## src/rtl/alu_exec_stage_if.sv

```systemverilog
// alu_exec_stage_if
//   Groups the issue-side and result-side handshake signals of the execute
//   stage so that they travel together through the hierarchy.
//
//   Issue side (master drives, slave samples):
//     in_valid, alu_ctrl[3:0], op_a[WIDTH-1:0], op_b[WIDTH-1:0], shamt[4:0],
//     acc_clr, out_ready
//   Result side (slave drives, master samples):
//     in_ready, out_valid, result[WIDTH-1:0], zero, overflow, busy
//
//   The master modport is for whoever issues operations and consumes
//   results. The slave modport is for alu_exec_stage.
interface alu_exec_stage_if #(
  parameter int WIDTH = 32
);
  logic             in_valid;
  logic             in_ready;
  logic [3:0]       alu_ctrl;
  logic [WIDTH-1:0] op_a;
  logic [WIDTH-1:0] op_b;
  logic [4:0]       shamt;
  logic             acc_clr;
  logic             out_valid;
  logic             out_ready;
  logic [WIDTH-1:0] result;
  logic             zero;
  logic             overflow;
  logic             busy;

  modport master (
    output in_valid, alu_ctrl, op_a, op_b, shamt, acc_clr, out_ready,
    input  in_ready, out_valid, result, zero, overflow, busy
  );

  modport slave (
    input  in_valid, alu_ctrl, op_a, op_b, shamt, acc_clr, out_ready,
    output in_ready, out_valid, result, zero, overflow, busy
  );
endinterface

```

## src/rtl/alu_exec_stage.sv

```systemverilog
// alu_exec_stage
//   This is the execute-stage datapath. It accepts one operation per
//   valid/ready handshake. Logic, add/sub, compare and shift operations
//   return a registered result one cycle after they are accepted. MULA
//   multiplies op_a by op_b with a shift-add multiplier that takes WIDTH
//   cycles. It then adds the low WIDTH bits of the product into an internal
//   accumulator, and returns the new accumulator value as the result.
//
//   Ports:
//     clk   - rising-edge clock
//     rst_n - asynchronous active-low reset
//     bus   - alu_exec_stage_if.slave, which carries:
//       in_valid / in_ready   : operation handshake
//       alu_ctrl, op_a, op_b, shamt : operation code and operands
//       acc_clr               : synchronous accumulator clear (honoured in IDLE)
//       out_valid / out_ready : result handshake
//       result, zero, overflow: registered result and its flags
//       busy                  : high while MULA iterates
//
//   Parameters:
//     WIDTH     - operand/result width; MULA takes WIDTH busy cycles
//     ACC_RESET - reset and clear value of the accumulator
//
//   Build option:
//     ALU_OVERFLOW_EN - when defined, overflow flags signed overflow of
//                       ADD/SUB. When undefined, overflow is tied to 0.
module alu_exec_stage #(
  parameter int               WIDTH     = 32,
  parameter logic [WIDTH-1:0] ACC_RESET = '0
) (
  input logic            clk,
  input logic            rst_n,
  alu_exec_stage_if.slave bus
);

  localparam logic [0:0] ST_IDLE = 1'b0;
  localparam logic [0:0] ST_MUL  = 1'b1;

  localparam int               CNT_W    = (WIDTH > 1) ? $clog2(WIDTH) : 1;
  localparam logic [CNT_W-1:0] CNT_LAST = CNT_W'(WIDTH - 1);
  localparam logic [CNT_W-1:0] CNT_ONE  = CNT_W'(1);

  localparam logic [3:0] OP_AND  = 4'b0000;
  localparam logic [3:0] OP_OR   = 4'b0001;
  localparam logic [3:0] OP_ADD  = 4'b0010;
  localparam logic [3:0] OP_SLL  = 4'b0011;
  localparam logic [3:0] OP_SRL  = 4'b0100;
  localparam logic [3:0] OP_MULA = 4'b0101;
  localparam logic [3:0] OP_SUB  = 4'b0110;
  localparam logic [3:0] OP_SLT  = 4'b0111;
  localparam logic [3:0] OP_ADDU = 4'b1000;
  localparam logic [3:0] OP_SUBU = 4'b1001;
  localparam logic [3:0] OP_XOR  = 4'b1010;
  localparam logic [3:0] OP_SLTU = 4'b1011;
  localparam logic [3:0] OP_NOR  = 4'b1100;
  localparam logic [3:0] OP_SRA  = 4'b1101;

  logic [0:0]       state_q, state_d;
  logic [CNT_W-1:0] cnt_q, cnt_d;
  logic [WIDTH-1:0] mcand_q, mcand_d;
  logic [WIDTH-1:0] mplier_q, mplier_d;
  logic [WIDTH-1:0] prod_q, prod_d;
  logic [WIDTH-1:0] acc_q, acc_d;
  logic [WIDTH-1:0] result_q, result_d;
  logic             zero_q, zero_d;
  logic             out_valid_q, out_valid_d;

  logic             in_ready;
  logic             accept;
  logic [WIDTH-1:0] alu_res;
  logic [WIDTH-1:0] sum_ab;
  logic [WIDTH-1:0] diff_ab;
  logic [WIDTH-1:0] mul_sum;
  logic [WIDTH-1:0] acc_sum;
  logic             mul_done;

  // Holding rst_n in the ready term keeps in_ready low throughout reset.
  assign in_ready = rst_n && (state_q == ST_IDLE) && (!out_valid_q || bus.out_ready);
  assign accept   = bus.in_valid && in_ready;

  assign sum_ab  = bus.op_a + bus.op_b;
  assign diff_ab = bus.op_a - bus.op_b;

  // One shift-add step. Only the low WIDTH product bits are needed, so the
  // multiplicand shifts left within WIDTH bits and the multiplier shifts
  // right. After WIDTH steps, prod holds the wrapped product.
  assign mul_sum  = prod_q + (mplier_q[0] ? mcand_q : '0);
  assign acc_sum  = acc_q + mul_sum;
  assign mul_done = (state_q == ST_MUL) && (cnt_q == CNT_LAST);

  always_comb begin
    alu_res = '0;
    unique case (bus.alu_ctrl)
      OP_AND:  alu_res = bus.op_a & bus.op_b;
      OP_OR:   alu_res = bus.op_a | bus.op_b;
      OP_XOR:  alu_res = bus.op_a ^ bus.op_b;
      OP_NOR:  alu_res = ~(bus.op_a | bus.op_b);
      OP_ADD,
      OP_ADDU: alu_res = sum_ab;
      OP_SUB,
      OP_SUBU: alu_res = diff_ab;
      OP_SLT:  alu_res = {{(WIDTH-1){1'b0}}, ($signed(bus.op_a) < $signed(bus.op_b))};
      OP_SLTU: alu_res = {{(WIDTH-1){1'b0}}, (bus.op_a < bus.op_b)};
      OP_SLL:  alu_res = bus.op_b << bus.shamt;
      OP_SRL:  alu_res = bus.op_b >> bus.shamt;
      OP_SRA:  alu_res = $unsigned($signed(bus.op_b) >>> bus.shamt);
      default: alu_res = '0;
    endcase
  end

  always_comb begin
    state_d     = state_q;
    cnt_d       = cnt_q;
    mcand_d     = mcand_q;
    mplier_d    = mplier_q;
    prod_d      = prod_q;
    acc_d       = acc_q;
    result_d    = result_q;
    zero_d      = zero_q;
    out_valid_d = out_valid_q;

    if (out_valid_q && bus.out_ready) begin
      out_valid_d = 1'b0;
    end

    if (state_q == ST_IDLE) begin
      // The clear comes first. A MULA accepted on the same edge therefore
      // starts from ACC_RESET, because the accumulator does not change until
      // that MULA completes.
      if (bus.acc_clr) begin
        acc_d = ACC_RESET;
      end
      if (accept) begin
        if (bus.alu_ctrl == OP_MULA) begin
          state_d  = ST_MUL;
          mcand_d  = bus.op_a;
          mplier_d = bus.op_b;
          prod_d   = '0;
          cnt_d    = '0;
        end else begin
          result_d    = alu_res;
          zero_d      = (alu_res == '0);
          out_valid_d = 1'b1;
        end
      end
    end else begin
      prod_d   = mul_sum;
      mcand_d  = mcand_q << 1;
      mplier_d = mplier_q >> 1;
      cnt_d    = cnt_q + CNT_ONE;
      if (mul_done) begin
        acc_d       = acc_sum;
        result_d    = acc_sum;
        zero_d      = (acc_sum == '0);
        out_valid_d = 1'b1;
        state_d     = ST_IDLE;
      end
    end
  end

  always_ff @(posedge clk or negedge rst_n) begin
    if (!rst_n) begin
      state_q     <= ST_IDLE;
      cnt_q       <= '0;
      mcand_q     <= '0;
      mplier_q    <= '0;
      prod_q      <= '0;
      acc_q       <= ACC_RESET;
      result_q    <= '0;
      zero_q      <= 1'b0;
      out_valid_q <= 1'b0;
    end else begin
      state_q     <= state_d;
      cnt_q       <= cnt_d;
      mcand_q     <= mcand_d;
      mplier_q    <= mplier_d;
      prod_q      <= prod_d;
      acc_q       <= acc_d;
      result_q    <= result_d;
      zero_q      <= zero_d;
      out_valid_q <= out_valid_d;
    end
  end

`ifdef ALU_OVERFLOW_EN
  logic ovf_q, ovf_d;
  logic alu_ovf;

  // Signed overflow occurs when the effective operand signs agree and the
  // result sign differs. For SUB, the sign of op_b is inverted.
  always_comb begin
    alu_ovf = 1'b0;
    if (bus.alu_ctrl == OP_ADD) begin
      alu_ovf = (bus.op_a[WIDTH-1] == bus.op_b[WIDTH-1]) &&
                (sum_ab[WIDTH-1] != bus.op_a[WIDTH-1]);
    end else if (bus.alu_ctrl == OP_SUB) begin
      alu_ovf = (bus.op_a[WIDTH-1] != bus.op_b[WIDTH-1]) &&
                (diff_ab[WIDTH-1] != bus.op_a[WIDTH-1]);
    end
  end

  always_comb begin
    ovf_d = ovf_q;
    if ((state_q == ST_IDLE) && accept && (bus.alu_ctrl != OP_MULA)) begin
      ovf_d = alu_ovf;
    end else if (mul_done) begin
      ovf_d = 1'b0;
    end
  end

  always_ff @(posedge clk or negedge rst_n) begin
    if (!rst_n) begin
      ovf_q <= 1'b0;
    end else begin
      ovf_q <= ovf_d;
    end
  end

  assign bus.overflow = ovf_q;
`else
  assign bus.overflow = 1'b0;
`endif

  assign bus.in_ready  = in_ready;
  assign bus.out_valid = out_valid_q;
  assign bus.result    = result_q;
  assign bus.zero      = zero_q;
  assign bus.busy      = (state_q == ST_MUL);

endmodule

```

## src/flat_wrapper.sv

```systemverilog
// flat-port wrapper written by rule: the top's interface ports become plain ports
module alu_exec_stage_flat 
#(
  parameter int               WIDTH     = 32,
  parameter logic [WIDTH-1:0] ACC_RESET = '0
)
  (clk, rst_n, bus_in_valid, bus_alu_ctrl, bus_op_a, bus_op_b, bus_shamt, bus_acc_clr, bus_out_ready, bus_in_ready, bus_out_valid, bus_result, bus_zero, bus_overflow, bus_busy);
  alu_exec_stage_if #(.WIDTH(WIDTH)) bus_i ();
  input logic clk;
  input logic rst_n;
  input wire logic [$bits(bus_i.in_valid)-1:0] bus_in_valid;
  input wire logic [$bits(bus_i.alu_ctrl)-1:0] bus_alu_ctrl;
  input wire logic [$bits(bus_i.op_a)-1:0] bus_op_a;
  input wire logic [$bits(bus_i.op_b)-1:0] bus_op_b;
  input wire logic [$bits(bus_i.shamt)-1:0] bus_shamt;
  input wire logic [$bits(bus_i.acc_clr)-1:0] bus_acc_clr;
  input wire logic [$bits(bus_i.out_ready)-1:0] bus_out_ready;
  output wire logic [$bits(bus_i.in_ready)-1:0] bus_in_ready;
  output wire logic [$bits(bus_i.out_valid)-1:0] bus_out_valid;
  output wire logic [$bits(bus_i.result)-1:0] bus_result;
  output wire logic [$bits(bus_i.zero)-1:0] bus_zero;
  output wire logic [$bits(bus_i.overflow)-1:0] bus_overflow;
  output wire logic [$bits(bus_i.busy)-1:0] bus_busy;
  assign bus_i.in_valid = bus_in_valid;
  assign bus_i.alu_ctrl = bus_alu_ctrl;
  assign bus_i.op_a = bus_op_a;
  assign bus_i.op_b = bus_op_b;
  assign bus_i.shamt = bus_shamt;
  assign bus_i.acc_clr = bus_acc_clr;
  assign bus_i.out_ready = bus_out_ready;
  assign bus_in_ready = bus_i.in_ready;
  assign bus_out_valid = bus_i.out_valid;
  assign bus_result = bus_i.result;
  assign bus_zero = bus_i.zero;
  assign bus_overflow = bus_i.overflow;
  assign bus_busy = bus_i.busy;
  alu_exec_stage #(.WIDTH(WIDTH), .ACC_RESET(ACC_RESET)) u_core (.clk(clk), .rst_n(rst_n), .bus(bus_i));
endmodule
```

## config.mk

```make
export PLATFORM = asap7
export DESIGN_NAME = alu_exec_stage_flat
export DESIGN_NICKNAME = d
export VERILOG_FILES = /design/src/rtl/alu_exec_stage_if.sv /design/src/rtl/alu_exec_stage.sv /design/src/flat_wrapper.sv
export SDC_FILE = /design/constraint.sdc
export NUM_CORES = 1
export LEC_CHECK = 0
export BUFFER_PORTS_ARGS = -buffer_cell BUFx2_ASAP7_75t_R
export CORE_ASPECT_RATIO = 0.7
export CORE_MARGIN = 0.5
export CORE_UTILIZATION = 64
export CORNER = BC
export CTS_CLUSTER_SIZE = 20
export DETAILED_ROUTE_END_ITERATION = 8
export GPL_ROUTABILITY_DRIVEN = 0
export GPL_TIMING_DRIVEN = 0
export PLACE_DENSITY = 0.87
export SLEW_MARGIN = 20
export SYNTH_ARGS = -nofsm -noshare
export SYNTH_HDL_FRONTEND = slang
export SYNTH_SLANG_ARGS = --single-unit
```

## constraint.sdc

```tcl
# times in ps, capacitances in fF
create_clock -name clk -period 822 [get_ports clk]
set_input_delay 123.3 -clock clk [delete_from_list [all_inputs] [get_ports clk]]
set_output_delay 123.3 -clock clk [all_outputs]
set_load 2 [all_outputs]
```

==> summary.txt <==
Floorplanning
  – Die area: 642 um2
  – FP Rows: 75
  – Starting Density: 64.4%
  – Die Y: 21.3 um
  – Die Width: 30.1 um
  – Top-Level Pins: 115
  – Core Footprint: 587 um2

Setup path
  – Critical path class: register to register
  – Setup slack, reg-to-reg: 79 ps
  – Critical path depth in cells: 25
  – Slowest stage delay, CP: 42 ps
  – FF-to-FF Start: u_core.mplier_q[0]
  – Worst Setup Start Kind: register
  – CP Capture Type: register
  – Critical path data required time: 869 ps
  – Worst Path Max Fanout: 10
  – CP max stage cell: DFFASRHQNx1
  – Worst reg-to-reg path cell count: 25
  – Most common cell on crit path: AND5x1
  – Arrival @ worst endpoint: 790 ps
  – Worst Path Buf+Inv: 9
  – Cell class contributing the biggest share of worst-path delay: simple AND/OR/NAND/NOR gates
  – Reg-to-reg critical path endpoint: u_core.bus.zero
  – Setup crit start: u_core.mplier_q[0]

CTS
  – Clk sinks: 168
  – CTS clk-pin slew, worst paths: 12 ps
  – CTS Hold Bufs: 0
  – H-tree lvl count: 4
  – Post-cts sizing count: 0
  – CTS max path bufs: 2
  – Clock root buffer: BUFx8
  – CTS Buf Count: 17
  – Total setup buffers inserted after CTS: 0
  – Clock Latency Late Sink: 66 ps
  – CTS tree: done

Yosys
  – Asr flop ratio synth: 100%
  – Distinct cells, synth: 53
  – Seq/Total Area, Yosys: 16.8%
  – Commonest register cell after synthesis: DFFASRHQNx1
  – Post-Syn Instances: 3185
  – Flop and latch count out of synthesis: 168
  – Mean post-synth cell area: 0.119 um2
  – Synth Warn #: 1
  – Cell Area, Synth: 378 um2

Min path
  – Worst hold path class: register to register
  – Hold Crit Endpoint: u_core.bus.result[17]
  – Hold Path Stages: 1
  – Min-delay src: u_core.bus.result[17]

Global routing
  – Total track usage: 23.0%
  – Global-route wire length before repair: 18100 um
  – Total grt overflow: 0
  – Vias in the first global route: 30400
  – Pin count of the biggest net entering global routing: 73

Timing
  – Hold Violations, Final: 0
  – Clock Skews: 9.27 ps
  – Final period utilization: 90.4%
  – Maximum clock rate: 1.35 GHz
  – Final worst setup slack: 79.3 ps
  – Slew Limit Fails: 0
  – Fin crit period: 743 ps
  – Tightest Pin Transition: 179 ps
  – Max-Slew Margin vs Limit: 44.0%
  – RSZ-0062 raised after global routing: no
  – Setup TNS Final: 0 ps
  – Setup-failing EPs final: 0

Flow run
  – Maxcap violations: 0

Drt
  – DRC viols: 0
  – Iter 0 DRT Violations: 1372
  – Per-cell routed wire length: 3.50 um
  – Antenna-violating nets left: 0
  – First drt pass iteration count: 5
  – DR vias/cell: 10.1
  – WL final: 12700 um
  – Vias: 36800

Final layout
  – Final nets: 3521
  – P&R area growth vs syn: 6.92%
  – Share of layout cells above drive strength 1: 40.6%
  – Non-Filler Instances: 3637
  – N_diodes: 0
  – Multi-input logic area: 283 um2
  – Register area: 63.7 um2
  – Fill cell count: 2923

Placement
  – Port bufs: 63
  – DP Worst Slack: 100 ps
  – Placed Cells: 3605
  – DP HPWL: 10400 um

Outcome
  – Outcome: completed

Pwr
  – Pwr/cell area: 11800 nW/um2
  – Lkg Pwr: 254 nW
  – Max IR drop VDD: 0.00547 V
[how the worst max path moves through the flow]
stage | to | slack (ps)
floorplan | u_core.bus.zero | 177
global placement | u_core.bus.zero | 67
detailed placement | u_core.bus.zero | 100
CTS | u_core.bus.zero | 89
global route | u_core.bus.zero | 76
finish | u_core.bus.zero | 79
[power breakdown]
group          switching, mW  internal [mW]
logic                   2.17           1.71
clock network          0.156          0.222
registers             0.0800          0.449
total                   2.41           2.38
[state kept, by name, indices dropped and copies added (netlist names)]
signal / flops
u_core.acc_q: 32
u_core.bus.busy: 1
u_core.bus.out_valid: 1
u_core.bus.result: 32
u_core.bus.zero: 1
u_core.cnt_q: 5
u_core.mcand_q: 32
u_core.mplier_q: 32
u_core.prod_q: 32
[cell families (layout without fill, tap and decap cells)]
family                     after synthesis  after routing  share of synthesized area (%)
DFF                                    168            168                           16.8
buffers and inverters                  510            607                           8.39
and+or+nand+nor                       1086           1086                           26.7
adders and majority gates              117            117                           4.19
xor gates and xnor gates               163            163                           6.91
AOI/OAI and AO/OA                     1139           1139                           37.0
other                                    2            169                         0.0231
[metrics by stage]
step | util, % | area, um2 | power (mW) | hold slack (ps)
floorplan | - | 386 | 3.83 | 36.9
global placement | 67.4 | 396 | 4.25 | 38.1
CTS | 68.9 | 405 | 4.70 | 38.8
global route | 68.9 | 405 | 4.87 | 39.4
detailed placement | 67.5 | 397 | 4.31 | 38.7
finish | 68.9 | 405 | 4.78 | 38.9
[worst register-to-register path, stage delays in order (launching register included)]
cell and delay [ps]:
DFFASRHQNx1 42, BUFx6f 19, BUFx4f 23, BUFx6f 22, BUFx3 26, BUFx3 28
BUFx2 35, BUFx2 35, OR2x2 28, FAx1 28, INVx1 21, OR4x1 34
OA21x2 20, AO21x1 22, BUFx6f 19, AND4x1 22, OR4x1 37, OR4x1 32
AO221x1 36, NAND2x1 19, XNOR2x2 29, AND5x1 35, AND5x1 33, AND5x1 32
AND5x1 33, AO31x2 17
[metal layers]
layer  GRT usage, %  wire [um]  up-vias
M1                -          -    12000
M2             53.6       3570    18800
M3             39.3       5220     5052
M4             17.6       3380      657
M5             2.15        290      222
M6             2.17        288        4
M7                0          0        -
[Yosys cell counts, types with 18 or more instances]
cell | n | share of area (%)
OR2x2 | 99 | 2.3
OA21x2 | 157 | 4.2
AO32x1 | 21 | 0.65
OA211x2 | 178 | 5.5
INVx1 | 223 | 2.6
BUFx2 | 259 | 5.0
AND5x1 | 29 | 0.89
AND3x1 | 117 | 2.7
OA31x2 | 21 | 1.2
OR5x1 | 26 | 0.80
AO21x1 | 294 | 6.8
AND4x1 | 49 | 1.3
AND2x2 | 213 | 4.9
AOI22x1 | 31 | 1.2
OAI21x1 | 84 | 2.6
AO22x1 | 26 | 0.90
NOR2x1 | 123 | 2.8
XOR2x2 | 37 | 1.6
AOI211x1 | 40 | 1.8
OA22x2 | 18 | 0.69
DFFASRHQNx1 | 168 | 17
AOI21x1 | 72 | 2.2
OAI22x1 | 57 | 2.2
OR3x1 | 174 | 4.0
AO221x1 | 39 | 1.5
XNOR2x2 | 126 | 5.3
NAND2x1 | 165 | 3.8
MAJx2 | 110 | 3.8
OR4x1 | 51 | 1.4
AOI221x1 | 51 | 2.8
[cells in the final DEF (no fill, tap or decap), types with 126 or more instances in the layout]
master / count
INVx1: 223
DFFASRHQNx1: 168
OR3x1: 174
OA21x2: 157
AND2x2: 213
OA211x2: 178
NAND2x1: 165
XNOR2x2: 126
AO21x1: 294
TIEHIx1: 168
BUFx2: 321
[area by class of cell]
cell class / count / share of cell area (%)
multi-input cells: 2505 / 69.9
flip-flops and latches: 168 / 15.7
plain buffers: 286 / 5.42
inverters: 224 / 2.43
tie cells: 169 / 1.83
clock buffers: 21 / 1.50
well taps: 188 / 1.35
repair buffers: 65 / 1.30
clock inverters: 11 / 0.504
(Power assumes the default switching activity.)
